$ cat config.mk
export PLATFORM = ihp-sg13g2
export DESIGN_NAME = seg_digit_decoder
export DESIGN_NICKNAME = d
export VERILOG_FILES = /design/src/rtl/seg_digit_decoder.sv
export SDC_FILE = /design/constraint.sdc
export NUM_CORES = 1
export LEC_CHECK = 0
export BUFFER_PORTS_ARGS = -buffer_cell sg13g2_buf_2
export CAP_MARGIN = 25
export CORE_MARGIN = 20
export CORE_UTILIZATION = 40
export CTS_CLUSTER_DIAMETER = 40
export DETAILED_ROUTE_END_ITERATION = 6
export PLACE_DENSITY = 0.63
export SLEW_MARGIN = 20
export SYNTH_ARGS = -nofsm -noshare
export SYNTH_HDL_FRONTEND = slang
export SYNTH_SLANG_ARGS = --single-unit
$ cat constraint.sdc
create_clock -name clk -period 3.2 [get_ports clk]
set_input_delay 0.64 -clock clk [delete_from_list [all_inputs] [get_ports clk]]
set_output_delay 0.64 -clock clk [all_outputs]
set_load 0.005 [all_outputs]
$ cat src/rtl/seg_digit_decoder.sv
// Hex-to-7-segment scan stage with frame-aligned shadow/active word buffer.
// Optional LZ_BLANK_EN macro enables leading-zero blanking.
module seg_digit_decoder #(
  parameter int         SEL_W   = 3,
  parameter logic [6:0] SEG_OFF = 7'h7F
) (
  input  logic                 clk,
  input  logic                 reset,
  input  logic [4*(2**SEL_W)-1:0] data_in,
  input  logic [(2**SEL_W)-1:0]   dp_in,
  input  logic                 load,
  input  logic [SEL_W-1:0]     seq_sel,
  input  logic [(2**SEL_W)-1:0]   a_in,
  output logic [(2**SEL_W)-1:0]   an_out,
  output logic [6:0]           seg,
  output logic                 dp,
  output logic                 pending,
  output logic                 load_ack
);

  localparam int N = 2**SEL_W;

  logic [SEL_W-1:0] sel_q, prev_q;
  logic [N-1:0]     a_q;
  logic [4*N-1:0]   shadow_q, shadow_d;
  logic [N-1:0]     sdp_q, sdp_d;
  logic [4*N-1:0]   act_q, act_d;
  logic [N-1:0]     adp_q, adp_d;
  logic             pend_q, pend_d;
  logic             ack_q, ack_d;
  logic [N-1:0]     an_q;
  logic [6:0]       seg_q, seg_d;
  logic             dp_q, dp_d;
  logic             fb, commit, blank;
  logic [3:0]       nib;

  function automatic logic [6:0] hex7(input logic [3:0] h);
    logic [6:0] s;
    unique case (h)
      4'h0: s = 7'h40;
      4'h1: s = 7'h79;
      4'h2: s = 7'h24;
      4'h3: s = 7'h30;
      4'h4: s = 7'h19;
      4'h5: s = 7'h12;
      4'h6: s = 7'h02;
      4'h7: s = 7'h78;
      4'h8: s = 7'h00;
      4'h9: s = 7'h10;
      4'hA: s = 7'h08;
      4'hB: s = 7'h03;
      4'hC: s = 7'h46;
      4'hD: s = 7'h21;
      4'hE: s = 7'h06;
      4'hF: s = 7'h0E;
    endcase
    return s;
  endfunction

  always_comb begin
    fb     = (sel_q == '0) && (prev_q == '1);
    commit = fb && (load || pend_q);

    shadow_d = shadow_q;
    sdp_d    = sdp_q;
    if (load) begin
      shadow_d = data_in;
      sdp_d    = dp_in;
    end

    act_d = act_q;
    adp_d = adp_q;
    if (fb && load) begin
      act_d = data_in;
      adp_d = dp_in;
    end else if (fb && pend_q) begin
      act_d = shadow_q;
      adp_d = sdp_q;
    end

    pend_d = pend_q;
    if (load && !fb) pend_d = 1'b1;
    else if (fb)     pend_d = 1'b0;

    ack_d = commit;
  end

  // Decode looks at the word being committed this edge, so a freshly
  // committed frame is visible from its very first digit.
  assign nib = act_d[{sel_q, 2'b00} +: 4];

`ifdef LZ_BLANK_EN
  logic [N-1:0] mask_q, mask_d, mask_nx;

  always_comb begin
    logic hz;
    hz     = 1'b1;
    mask_d = '0;
    for (int k = N-1; k >= 1; k--) begin
      hz        = hz && (act_d[4*k +: 4] == 4'h0);
      mask_d[k] = hz;
    end
    mask_nx = commit ? mask_d : mask_q;
    blank   = mask_nx[sel_q];
  end

  always_ff @(posedge clk) begin
    if (!reset)      mask_q <= {{(N-1){1'b1}}, 1'b0};
    else if (commit) mask_q <= mask_d;
  end
`else
  assign blank = 1'b0;
`endif

  always_comb begin
    seg_d = blank ? SEG_OFF : hex7(nib);
    dp_d  = ~adp_d[sel_q];
  end

  always_ff @(posedge clk) begin
    if (!reset) begin
      sel_q    <= '0;
      prev_q   <= '0;
      a_q      <= '1;
      shadow_q <= '0;
      sdp_q    <= '0;
      act_q    <= '0;
      adp_q    <= '0;
      pend_q   <= 1'b0;
      ack_q    <= 1'b0;
      an_q     <= '1;
      seg_q    <= SEG_OFF;
      dp_q     <= 1'b1;
    end else begin
      sel_q    <= seq_sel;
      prev_q   <= sel_q;
      a_q      <= a_in;
      shadow_q <= shadow_d;
      sdp_q    <= sdp_d;
      act_q    <= act_d;
      adp_q    <= adp_d;
      pend_q   <= pend_d;
      ack_q    <= ack_d;
      an_q     <= a_q;
      seg_q    <= seg_d;
      dp_q     <= dp_d;
    end
  end

  assign an_out   = an_q;
  assign seg      = seg_q;
  assign dp       = dp_q;
  assign pending  = pend_q;
  assign load_ack = ack_q;

endmodule

==> flow_metrics.tcl, run 1 <==
set metrics [dict create \
    outcome "finished, violations left" \
    violations "fanout limit" \
    drv_fanout 1 \
    synthesis.instances 647 \
    cts_tree "built" \
    hp-class "flop to flop" \
    io_pins 72 \
    grt_pass1_wl_mm 33.54 \
    yosysTopAreaCell "dfrbpq_1" \
    path_clk_slew_ns 0.03 \
    relSlewSlack 0.7643 \
    wl_per_cell_um 24.70 \
    cp_max_fo 8 \
    grt_max_degree 17 \
    start_util 0.4107 \
    layout_min_cycle_time_ns 2.467 \
    globalRoutemetal3Util 0.1131 \
    cpMaxStageDelayCell "nand2_1" \
    seq_area_frac_synth 0.5187 \
    wl_metal2_mm 11.33 \
    metal3WireLength_mm 9.290 \
    drtIter0Drc 224 \
    die_height_um 202.6 \
    start_kind "flop" \
    synth-main-ff-cell "dfrbpq_1" \
    fin_skew_ns 0.009780 \
    stdcell_count 857 \
    grt_pass1_vias 5115 \
    clock-sinks 112 \
    row_count 42 \
    hold_buffers 0 \
    slowest_delay_ns 0.33 \
    grt_overflow 0 \
    drc 0 \
    nets 913 \
    worst_pin_slew_ns 0.5909 \
    synth_cell_types 34 \
    die_w_um 202.6 \
    synth_area_leaders "dfrbpq_1 (52%), nand2_1 (6.5%), a21oi_1 (6.3%)" \
    rsz0062_at_grt "false" \
    cts_buffer_depth 2 \
    synth_seq_cells 112 \
    worstSkewPairLatency_ns 0.30 \
    drv_slew 0 \
    drtPass1Iterations 4 \
    power_density_nw_per_um2 257.3 \
    hpwl_mm 16.95 \
    track_usage 0.07017 \
    vias_per_cell 5.699 \
    path_delay_family "simple AND/OR/NAND/NOR gates" \
    critical_path_class "flop to flop" \
    cts_setup_buffers 0 \
    clock.fmax_mhz 405.4 \
    end_kind "flop" \
    finalWirelength_mm 21.17 \
    drv_cap 0 \
    ant_nets 0 \
    ys_warn_count 1 \
    layout-drive-gt1-share 0.1109 \
    io_buffer_count 71 \
    n_tap_cell 0 \
    internal_power_uw 2758 \
    cts-resized-gates 0 \
    crit_buf_inv 3 \
    grt_use_metal2 0.1734 \
    crit_top_cell "buf_1" \
    core_area_um2 25760 \
    finalCritPeriodShare 0.7709 \
    tns_ns 0 \
    finalPower_uw 3280 \
    diodes 0 \
    placedCellCount 840 \
    p_seq_frac 0.592 \
    gr-usage-metal4 0.0007510 \
    power_frac_clock 0.344 \
    finalHoldViolCount 0 \
    power_leakage_uw 0.8688 \
    antenna_found_initial 0 \
    p_sw_uw 521.1 \
    grt_busiest_layer "Metal2" \
    cts-root-buf "buf_8" \
    wl_metal4_um 546 \
    syn-cell-area_um2 10580 \
    max-vdd-ir-drop_mv 5.210 \
    dieArea_um2 41050 \
    htree_levels 4 \
    required_ns 3.39 \
    crit_chain "buf_1 -> nor3_2 -> nand2_1 -> buf_1 -> a22oi_1 -> a21oi_1 -> o21ai_1 -> nand3_1 -> buf_1 -> mux2_1 -> o21ai_1 -> or2_1" \
    numCtsBuffers 17 \
    avgSynthCellArea_um2 16.35 \
    vias 4884 \
    swShare 0.1589 \
    area_growth_pct 20.51 \
    finalSetupViolCount 0 \
    pwr-share-comb 0.064 \
    synth_top_area_frac 0.5187 \
    place.gp.congestion 0.5115 \
    arrival_ns 2.65 \
]
==> cells in the mapped netlist, types with 14 or more instances <==
| cell | count |
|---|---|
| a21oi_1 | 74 |
| and2_1 | 18 |
| buf_1 | 31 |
| buf_2 | 14 |
| dfrbpq_1 | 112 |
| inv_1 | 18 |
| mux2_1 | 22 |
| nand2_1 | 95 |
| nand2b_1 | 26 |
| nor2_1 | 53 |
| nor3_1 | 18 |
| nor4_1 | 16 |
| o21ai_1 | 30 |
| or2_1 | 22 |
==> registers in the layout (all words and copies together) (netlist names) <==
| register | count |
|---|---|
| adp_q | 8 |
| sel_q | 3 |
| a_q | 8 |
| shadow_q | 32 |
| sdp_q | 8 |
| prev_q | 3 |
| seg | 7 |
| an_out | 8 |
| pending | 1 |
| act_q | 32 |
| load_ack | 1 |
| dp | 1 |
==> cell families (layout without fill, tap and decap cells) <==
group | Yosys count | after routing | share of synthesized area
xor gates and xnor gates | 1 | 1 | 0.001372
buffers and inverters | 72 | 171 | 0.05712
other | 1 | 112 | 0.0006861
AOI/OAI and AO/OA | 126 | 126 | 0.1151
muxes | 24 | 24 | 0.04494
DFF | 112 | 112 | 0.5187
and+or+nand+nor | 311 | 311 | 0.2621
==> cell usage in the layout, fill, tap and decap left out, types with 5 or more instances in the layout <==
| master | synthesis | final |
|---|---|---|
| or3_1 | 8 | 8 |
| a221oi_1 | 5 | 5 |
| nand3b_1 | 5 | 5 |
| and3_1 | 8 | 8 |
| and2_1 | 18 | 18 |
| nand2b_1 | 26 | 26 |
| tiehi | 1 | 112 |
| buf_1 | 31 | 63 |
| o21ai_1 | 30 | 30 |
| nor2_1 | 53 | 53 |
| nand3_1 | 12 | 12 |
| buf_16 | 0 | 16 |
| mux2_1 | 22 | 22 |
| a22oi_1 | 8 | 8 |
| a21o_1 | 9 | 9 |
| inv_1 | 18 | 18 |
| or4_1 | 12 | 12 |
| or2_1 | 22 | 22 |
| a21oi_1 | 74 | 74 |
| nand2_1 | 95 | 95 |
| nor3_1 | 18 | 18 |
| buf_2 | 14 | 72 |
| dfrbpq_1 | 112 | 112 |
| nor4_1 | 16 | 16 |
| nand4_1 | 9 | 9 |
==> worst register-to-register path, delay by kind of cell, from the launching register on <==
family,cells,stage delay (ns)
AND/OR/NAND/NOR,4,0.95
buffers and inverters,3,0.57
AO/OA/AOI/OAI,4,0.47
flip-flops,1,0.24
multiplexers,1,0.13
==> path summary, 6_finish.rpt <==
check | slack (ns) | from | cells past startpoint | end
min | 0.26 | a_q[5]$_SDFF_PN1_ | 1 | an_out[5]$_SDFF_PN1_
max | 0.73 | sel_q[1]$_SDFF_PN0_ | 12 | seg[1]$_SDFF_PN1_
max reg2reg | 0.73 | sel_q[1]$_SDFF_PN0_ | 12 | seg[1]$_SDFF_PN1_
min reg2reg | 0.26 | a_q[5]$_SDFF_PN1_ | 1 | an_out[5]$_SDFF_PN1_
==> through the flow <==
stage                     area (um2)  utilization  hold slack, ns  setup WS (ns)
after floorplan                11380            -          0.2526          1.190
after global placement         12000       0.4658          0.2545         0.6778
after detailed placement       12000       0.4658          0.2578         0.5896
after CTS                      12750       0.4949          0.2658         0.7577
after global routing           12750       0.4949          0.2778         0.5244
final                          12750       0.4949          0.2640         0.7331
==> layer usage <==
metal	up-vias	part of all wire
Metal1	2616	-
Metal2	2181	0.54
Metal3	87	0.44
Metal4	0	0.026
Metal5	-	0
==> cell type report <==
class	count	area (um2)
Sequential cell	112	5487
Multi-Input combinational cell	462	4480
Fill cell	1520	13010
Inverter	19	108.9
Clock buffer	17	749.3
Timing Repair Buffer	135	1110
Tie cell	112	812.9
==> power groups by stage <==
stage / logic, uW / registers [uW] / clock network (uW)
6_report: 211 / 1940 / 1130
4_1_cts: 209 / 1940 / 1160
3_3_place_gp: 204 / 1960 / 0
2_1_floorplan: 140 / 1950 / 0
5_1_grt: 236 / 1950 / 1200
3_5_place_dp: 208 / 1960 / 0
No activity file was read; power rests on OpenSTA's default activity.
==> run 2: changes to the inputs <==
- clock period: 3.2 -> 2.3 ns (I/O delays scaled with it)
==> flow_metrics.tcl, run 2 (synthesis gave the netlist of run 1 again) <==
set metrics [dict create \
    outcome "finished, violations left" \
    violations "fanout limit" \
    wl_per_cell_um 25.43 \
    layout-drive-gt1-share 0.1096 \
    relSlewSlack 0.8748 \
    worst_pin_slew_ns 0.3140 \
    cts-resized-gates 0 \
    path_delay_family "simple AND/OR/NAND/NOR gates" \
    vias 4957 \
    cts-root-buf "buf_8" \
    r2r_start "sel_q[0]$_SDFF_PN0_" \
    numCtsBuffers 17 \
    power_frac_clock 0.345 \
    grt_pass1_wl_mm 34.14 \
    cts_buffer_depth 2 \
    path_clk_slew_ns 0.03 \
    drv_slew 0 \
    drtPass1Iterations 4 \
    wl_metal4_um 733 \
    hpwl_mm 17.89 \
    internal_power_uw 3840 \
    final_util 0.4977 \
    crit_buf_inv 3 \
    die_w_um 202.6 \
    grt_max_degree 17 \
    pwr-share-comb 0.066 \
    grt_overflow 0 \
    layout_min_cycle_time_ns 2.088 \
    biggestRegsByFlops "act_q (32), shadow_q (32)" \
    layout_common_cells "dfrbpq_1 (112), tiehi (112), nand2_1 (95)" \
    required_ns 2.49 \
    place.gp.congestion 0.5127 \
    finalSetupViolCount 0 \
    finalCritPeriodShare 0.9079 \
    drtIter0Drc 249 \
    fin_skew_ns 0.01156 \
    nets 923 \
    max-vdd-ir-drop_mv 11.04 \
    worstSkewPairLatency_ns 0.31 \
    start_kind "flop" \
    start_util 0.4107 \
    rsz0062_at_grt "false" \
    arrival_ns 2.28 \
    hp-start "a_q[4]$_SDFF_PN1_" \
    drv_fanout 1 \
    drc 0 \
    ant_nets 0 \
    tns_ns 0 \
    io_buffer_count 71 \
    hold_buffers 0 \
    clock-sinks 112 \
    vias_per_cell 5.717 \
    crit_start "sel_q[0]$_SDFF_PN0_" \
    placedCellCount 850 \
    clock.fmax_mhz 478.9 \
    swShare 0.1624 \
    cts_setup_buffers 0 \
    end_kind "flop" \
    finalWirelength_mm 22.05 \
    finalHoldViolCount 0 \
    drv_cap 0 \
    core_area_um2 25760 \
    slowest_delay_ns 0.26 \
    cp_max_fo 8 \
    n_tap_cell 0 \
    p_seq_frac 0.589 \
    diodes 0 \
    crit_chain "or3_1 -> buf_1 -> or4_1 -> a21oi_1 -> or4_1 -> nand3b_1 -> a221oi_1 -> buf_1 -> buf_2 -> nand2b_1 -> o21ai_1 -> a21o_1" \
    power_density_nw_per_um2 357.7 \
    power_leakage_uw 0.8659 \
    die_height_um 202.6 \
    p_sw_uw 744.8 \
    track_usage 0.07189 \
    htree_levels 4 \
    row_count 42 \
    area_growth_pct 21.20 \
    cts_tree "built" \
    antenna_found_initial 0 \
    stdcell_count 867 \
    hp-class "flop to flop" \
    grt_pass1_vias 5173 \
    io_pins 72 \
    wl_metal2_mm 11.59 \
    cpMaxStageDelayCell "or3_1" \
    metal3WireLength_mm 9.731 \
    critical_path_class "flop to flop" \
    dieArea_um2 41050 \
]
run 2: changes by cell type in the layout (fill, tap and decap cells not counted), sizes merged:
| cell | before | now |
|---|---|---|
| buf | 152 | 162 |
run 2: metrics by stage:
| stage | hold WS, ns | total power, uW | setup WS [ns] | area [um2] |
|---|---|---|---|---|
| 2_1_floorplan | 0.2526 | 2910 | 0.4695 | 11380 |
| 3_3_place_gp | 0.2551 | 3012 | 0.2351 | 12070 |
| 3_5_place_dp | 0.2593 | 3021 | 0.09455 | 12070 |
| 4_1_cts | 0.2654 | 4616 | 0.1868 | 12820 |
| 5_1_grt | 0.2803 | 4728 | 0.04310 | 12820 |
| 6_report | 0.2659 | 4585 | 0.2117 | 12820 |
run 2: layer usage:
metal | share of wire | GRT usage
Metal5 | 0 | 0
Metal4 | 0.033 | 0.0004291
Metal3 | 0.44 | 0.1157
Metal2 | 0.53 | 0.1782
run 2: cell type report:
cell class | instances | area (um2)
sequential | 112 | 5487
fill | 1527 | 12940
tie | 112 | 812.9
clock buffer | 17 | 749.3
multi-input combinational | 462 | 4480
inverter | 19 | 108.9
timing repair buffer | 145 | 1183
run 2: path summary, 6_finish.rpt:
path / end / slack [ns] / cells after the start
setup / recovery: seg[5]$_SDFF_PN1_ / 0.21 / 12
hold / removal: an_out[4]$_SDFF_PN1_ / 0.27 / 1
setup reg to reg: seg[5]$_SDFF_PN1_ / 0.21 / 12
hold reg to reg: an_out[4]$_SDFF_PN1_ / 0.27 / 1
run 2: power groups by stage:
| stage | clock, uW | combinational (uW) | sequential, uW |
|---|---|---|---|
| floorplan | 0 | 194 | 2720 |
| global placement | 0 | 289 | 2720 |
| detailed placement | 0 | 297 | 2720 |
| CTS | 1620 | 298 | 2700 |
| global route | 1690 | 336 | 2700 |
| finish | 1580 | 301 | 2700 |
==> run 3: changes to the inputs <==
==> constraint.sdc (replaced) <==
create_clock -name clk -period 2.3 [get_ports clk]
set_input_delay 0.23 -clock clk [delete_from_list [all_inputs] [get_ports clk]]
set_output_delay 0.23 -clock clk [all_outputs]
set_load 0.005 [all_outputs]
==> flow_metrics.tcl, run 3 (synthesis gave the netlist of run 1 again) <==
set metrics [dict create \
    hpwl_mm 17.42 \
    holdPathEnd "a_q[6]$_SDFF_PN1_" \
    outcome "finished, violations left" \
    drtPass1Iterations 4 \
    grt_overflow 0 \
    drc 0 \
    drtIter0Drc 258 \
    hold_buffers 0 \
    die_w_um 202.6 \
    drv_slew 0 \
    whs_path_depth 2 \
    clock.fmax_mhz 466.6 \
    layout-drive-gt1-share 0.1170 \
    grt_pass1_vias 5115 \
    rsz0062_at_grt "false" \
    required_ns 2.48 \
    nets 928 \
    cts_buffer_depth 2 \
    worstSkewPairLatency_ns 0.30 \
    numCtsBuffers 17 \
    finalCritPeriodShare 0.9319 \
    drv_fanout 1 \
    tns_ns 0 \
    cp_max_fo 7 \
    layout_common_cells "dfrbpq_1 (112), tiehi (112), nand2_1 (95)" \
    placed_area_um2 12020 \
    htree_levels 4 \
    power_density_nw_per_um2 355.5 \
    io_pins 72 \
    antenna_found_initial 0 \
    start_kind "flop" \
    grt_pass1_wl_mm 34.19 \
    ant_nets 0 \
    power_leakage_uw 0.8604 \
    r2r_start "sel_q[0]$_SDFF_PN0_" \
    stdcell_count 872 \
    row_count 42 \
    violations "fanout limit" \
    dieArea_um2 41050 \
    finish.instance_area_um2 12880 \
    area_growth_pct 21.77 \
    cts-root-buf "buf_8" \
    reg2reg_to "seg[0]$_SDFF_PN1_" \
    clock-sinks 112 \
    max-vdd-ir-drop_mv 6.588 \
    whs_ns 0.08301 \
    critical_path_class "flop to flop" \
    io_buffer_count 71 \
    seq_area_um2 5487 \
    diodes 0 \
    track_usage 0.07198 \
    wl_per_cell_um 25.04 \
    finalWirelength_mm 21.83 \
    die_height_um 202.6 \
    fin_skew_ns 0.01133 \
    n_tap_cell 0 \
    fill_cells 1511 \
    layout_min_cycle_time_ns 2.143 \
    drv_cap 0 \
    r2r_slack_ns 0.16 \
    place.gp.congestion 0.5105 \
    grt_max_degree 17 \
    finalPower_uw 4579 \
    cts_tree "built" \
    hp-start "a_in[6]" \
    finalHoldViolCount 0 \
    biggestRegsByFlops "act_q (32), shadow_q (32)" \
    hp-class "input port to flop" \
    vias 4992 \
    path_clk_slew_ns 0.03 \
    multi_input_area_um2 4480 \
    finalSetupViolCount 0 \
    start_util 0.4107 \
    core_area_um2 25760 \
    end_kind "flop" \
    vias_per_cell 5.725 \
    ff2ff_path_depth 11 \
    relSlewSlack 0.8875 \
    arrival_ns 2.32 \
    worst_pin_slew_ns 0.2820 \
    placedCellCount 842 \
]
## run 3: cell count changes in the layout (fill, tap and decap cells not counted)
cell,before,now
buf_4,0,2
buf_2,72,77
buf_1,73,71
## run 3: area by class of cell
| type | count | area share |
|---|---|---|
| Timing Repair Buffer | 150 | 0.09649 |
| Sequential cell | 112 | 0.4260 |
| Multi-Input combinational cell | 462 | 0.3478 |
| Clock buffer | 17 | 0.05818 |
| Tie cell | 112 | 0.06311 |
| Inverter | 19 | 0.008452 |
## run 3: through the flow
step / worst slack, ns / util
final: 0.1566 / 0.5001
after global routing: 0.002839 / 0.5001
after CTS: 0.1785 / 0.4959
after detailed placement: 0.2003 / 0.4668
after global placement: 0.2507 / 0.4668
after floorplan: 0.6477 / -
## run 3: power breakdown
group	total, uW	internal [uW]	switching (uW)
Clock	1580	1040	539
Combinational	294	117	177
Sequential	2700	2680	23.7
## run 3: worst max path at each step
stage | start | end | slack [ns] | cells after the start
6_report | sel_q[0]$_SDFF_PN0_ | seg[0]$_SDFF_PN1_ | 0.16 | 11
5_1_grt | sel_q[0]$_SDFF_PN0_ | seg[0]$_SDFF_PN1_ | 0.003 | 11
4_1_cts | sel_q[0]$_SDFF_PN0_ | seg[1]$_SDFF_PN1_ | 0.18 | 11
3_5_place_dp | sel_q[0]$_SDFF_PN0_ | seg[1]$_SDFF_PN1_ | 0.20 | 12
3_3_place_gp | sel_q[1]$_SDFF_PN0_ | seg[1]$_SDFF_PN1_ | 0.25 | 11
2_1_floorplan | sel_q[1]$_SDFF_PN0_ | seg[6]$_SDFF_PN1_ | 0.65 | 13
## run 3: critical path, cell delays in order (launching register included)
cell      delay, ns
dfrbpq_1       0.27
nor3_2         0.28
nand2_1        0.26
buf_1          0.17
a22oi_1        0.13
a21oi_1        0.09
o21ai_1        0.11
nand3_1        0.21
buf_1          0.18
nand2b_1       0.11
o21ai_1        0.10
a21o_1         0.12
## run 3: repair_timing
action | CTS | global route
endpoints found under the setup margin | 0 | 3
resized for setup | 0 | 1
setup buffers | 0 | 13
## run 3: metal layers
metal | track usage | up-vias | wire length (um)
Metal5 | 0 | - | 0
Metal2 | 0.1810 | 2224 | 11520
Metal4 | 0.0007510 | 0 | 651
Metal1 | - | 2644 | -
Metal3 | 0.1136 | 124 | 9659
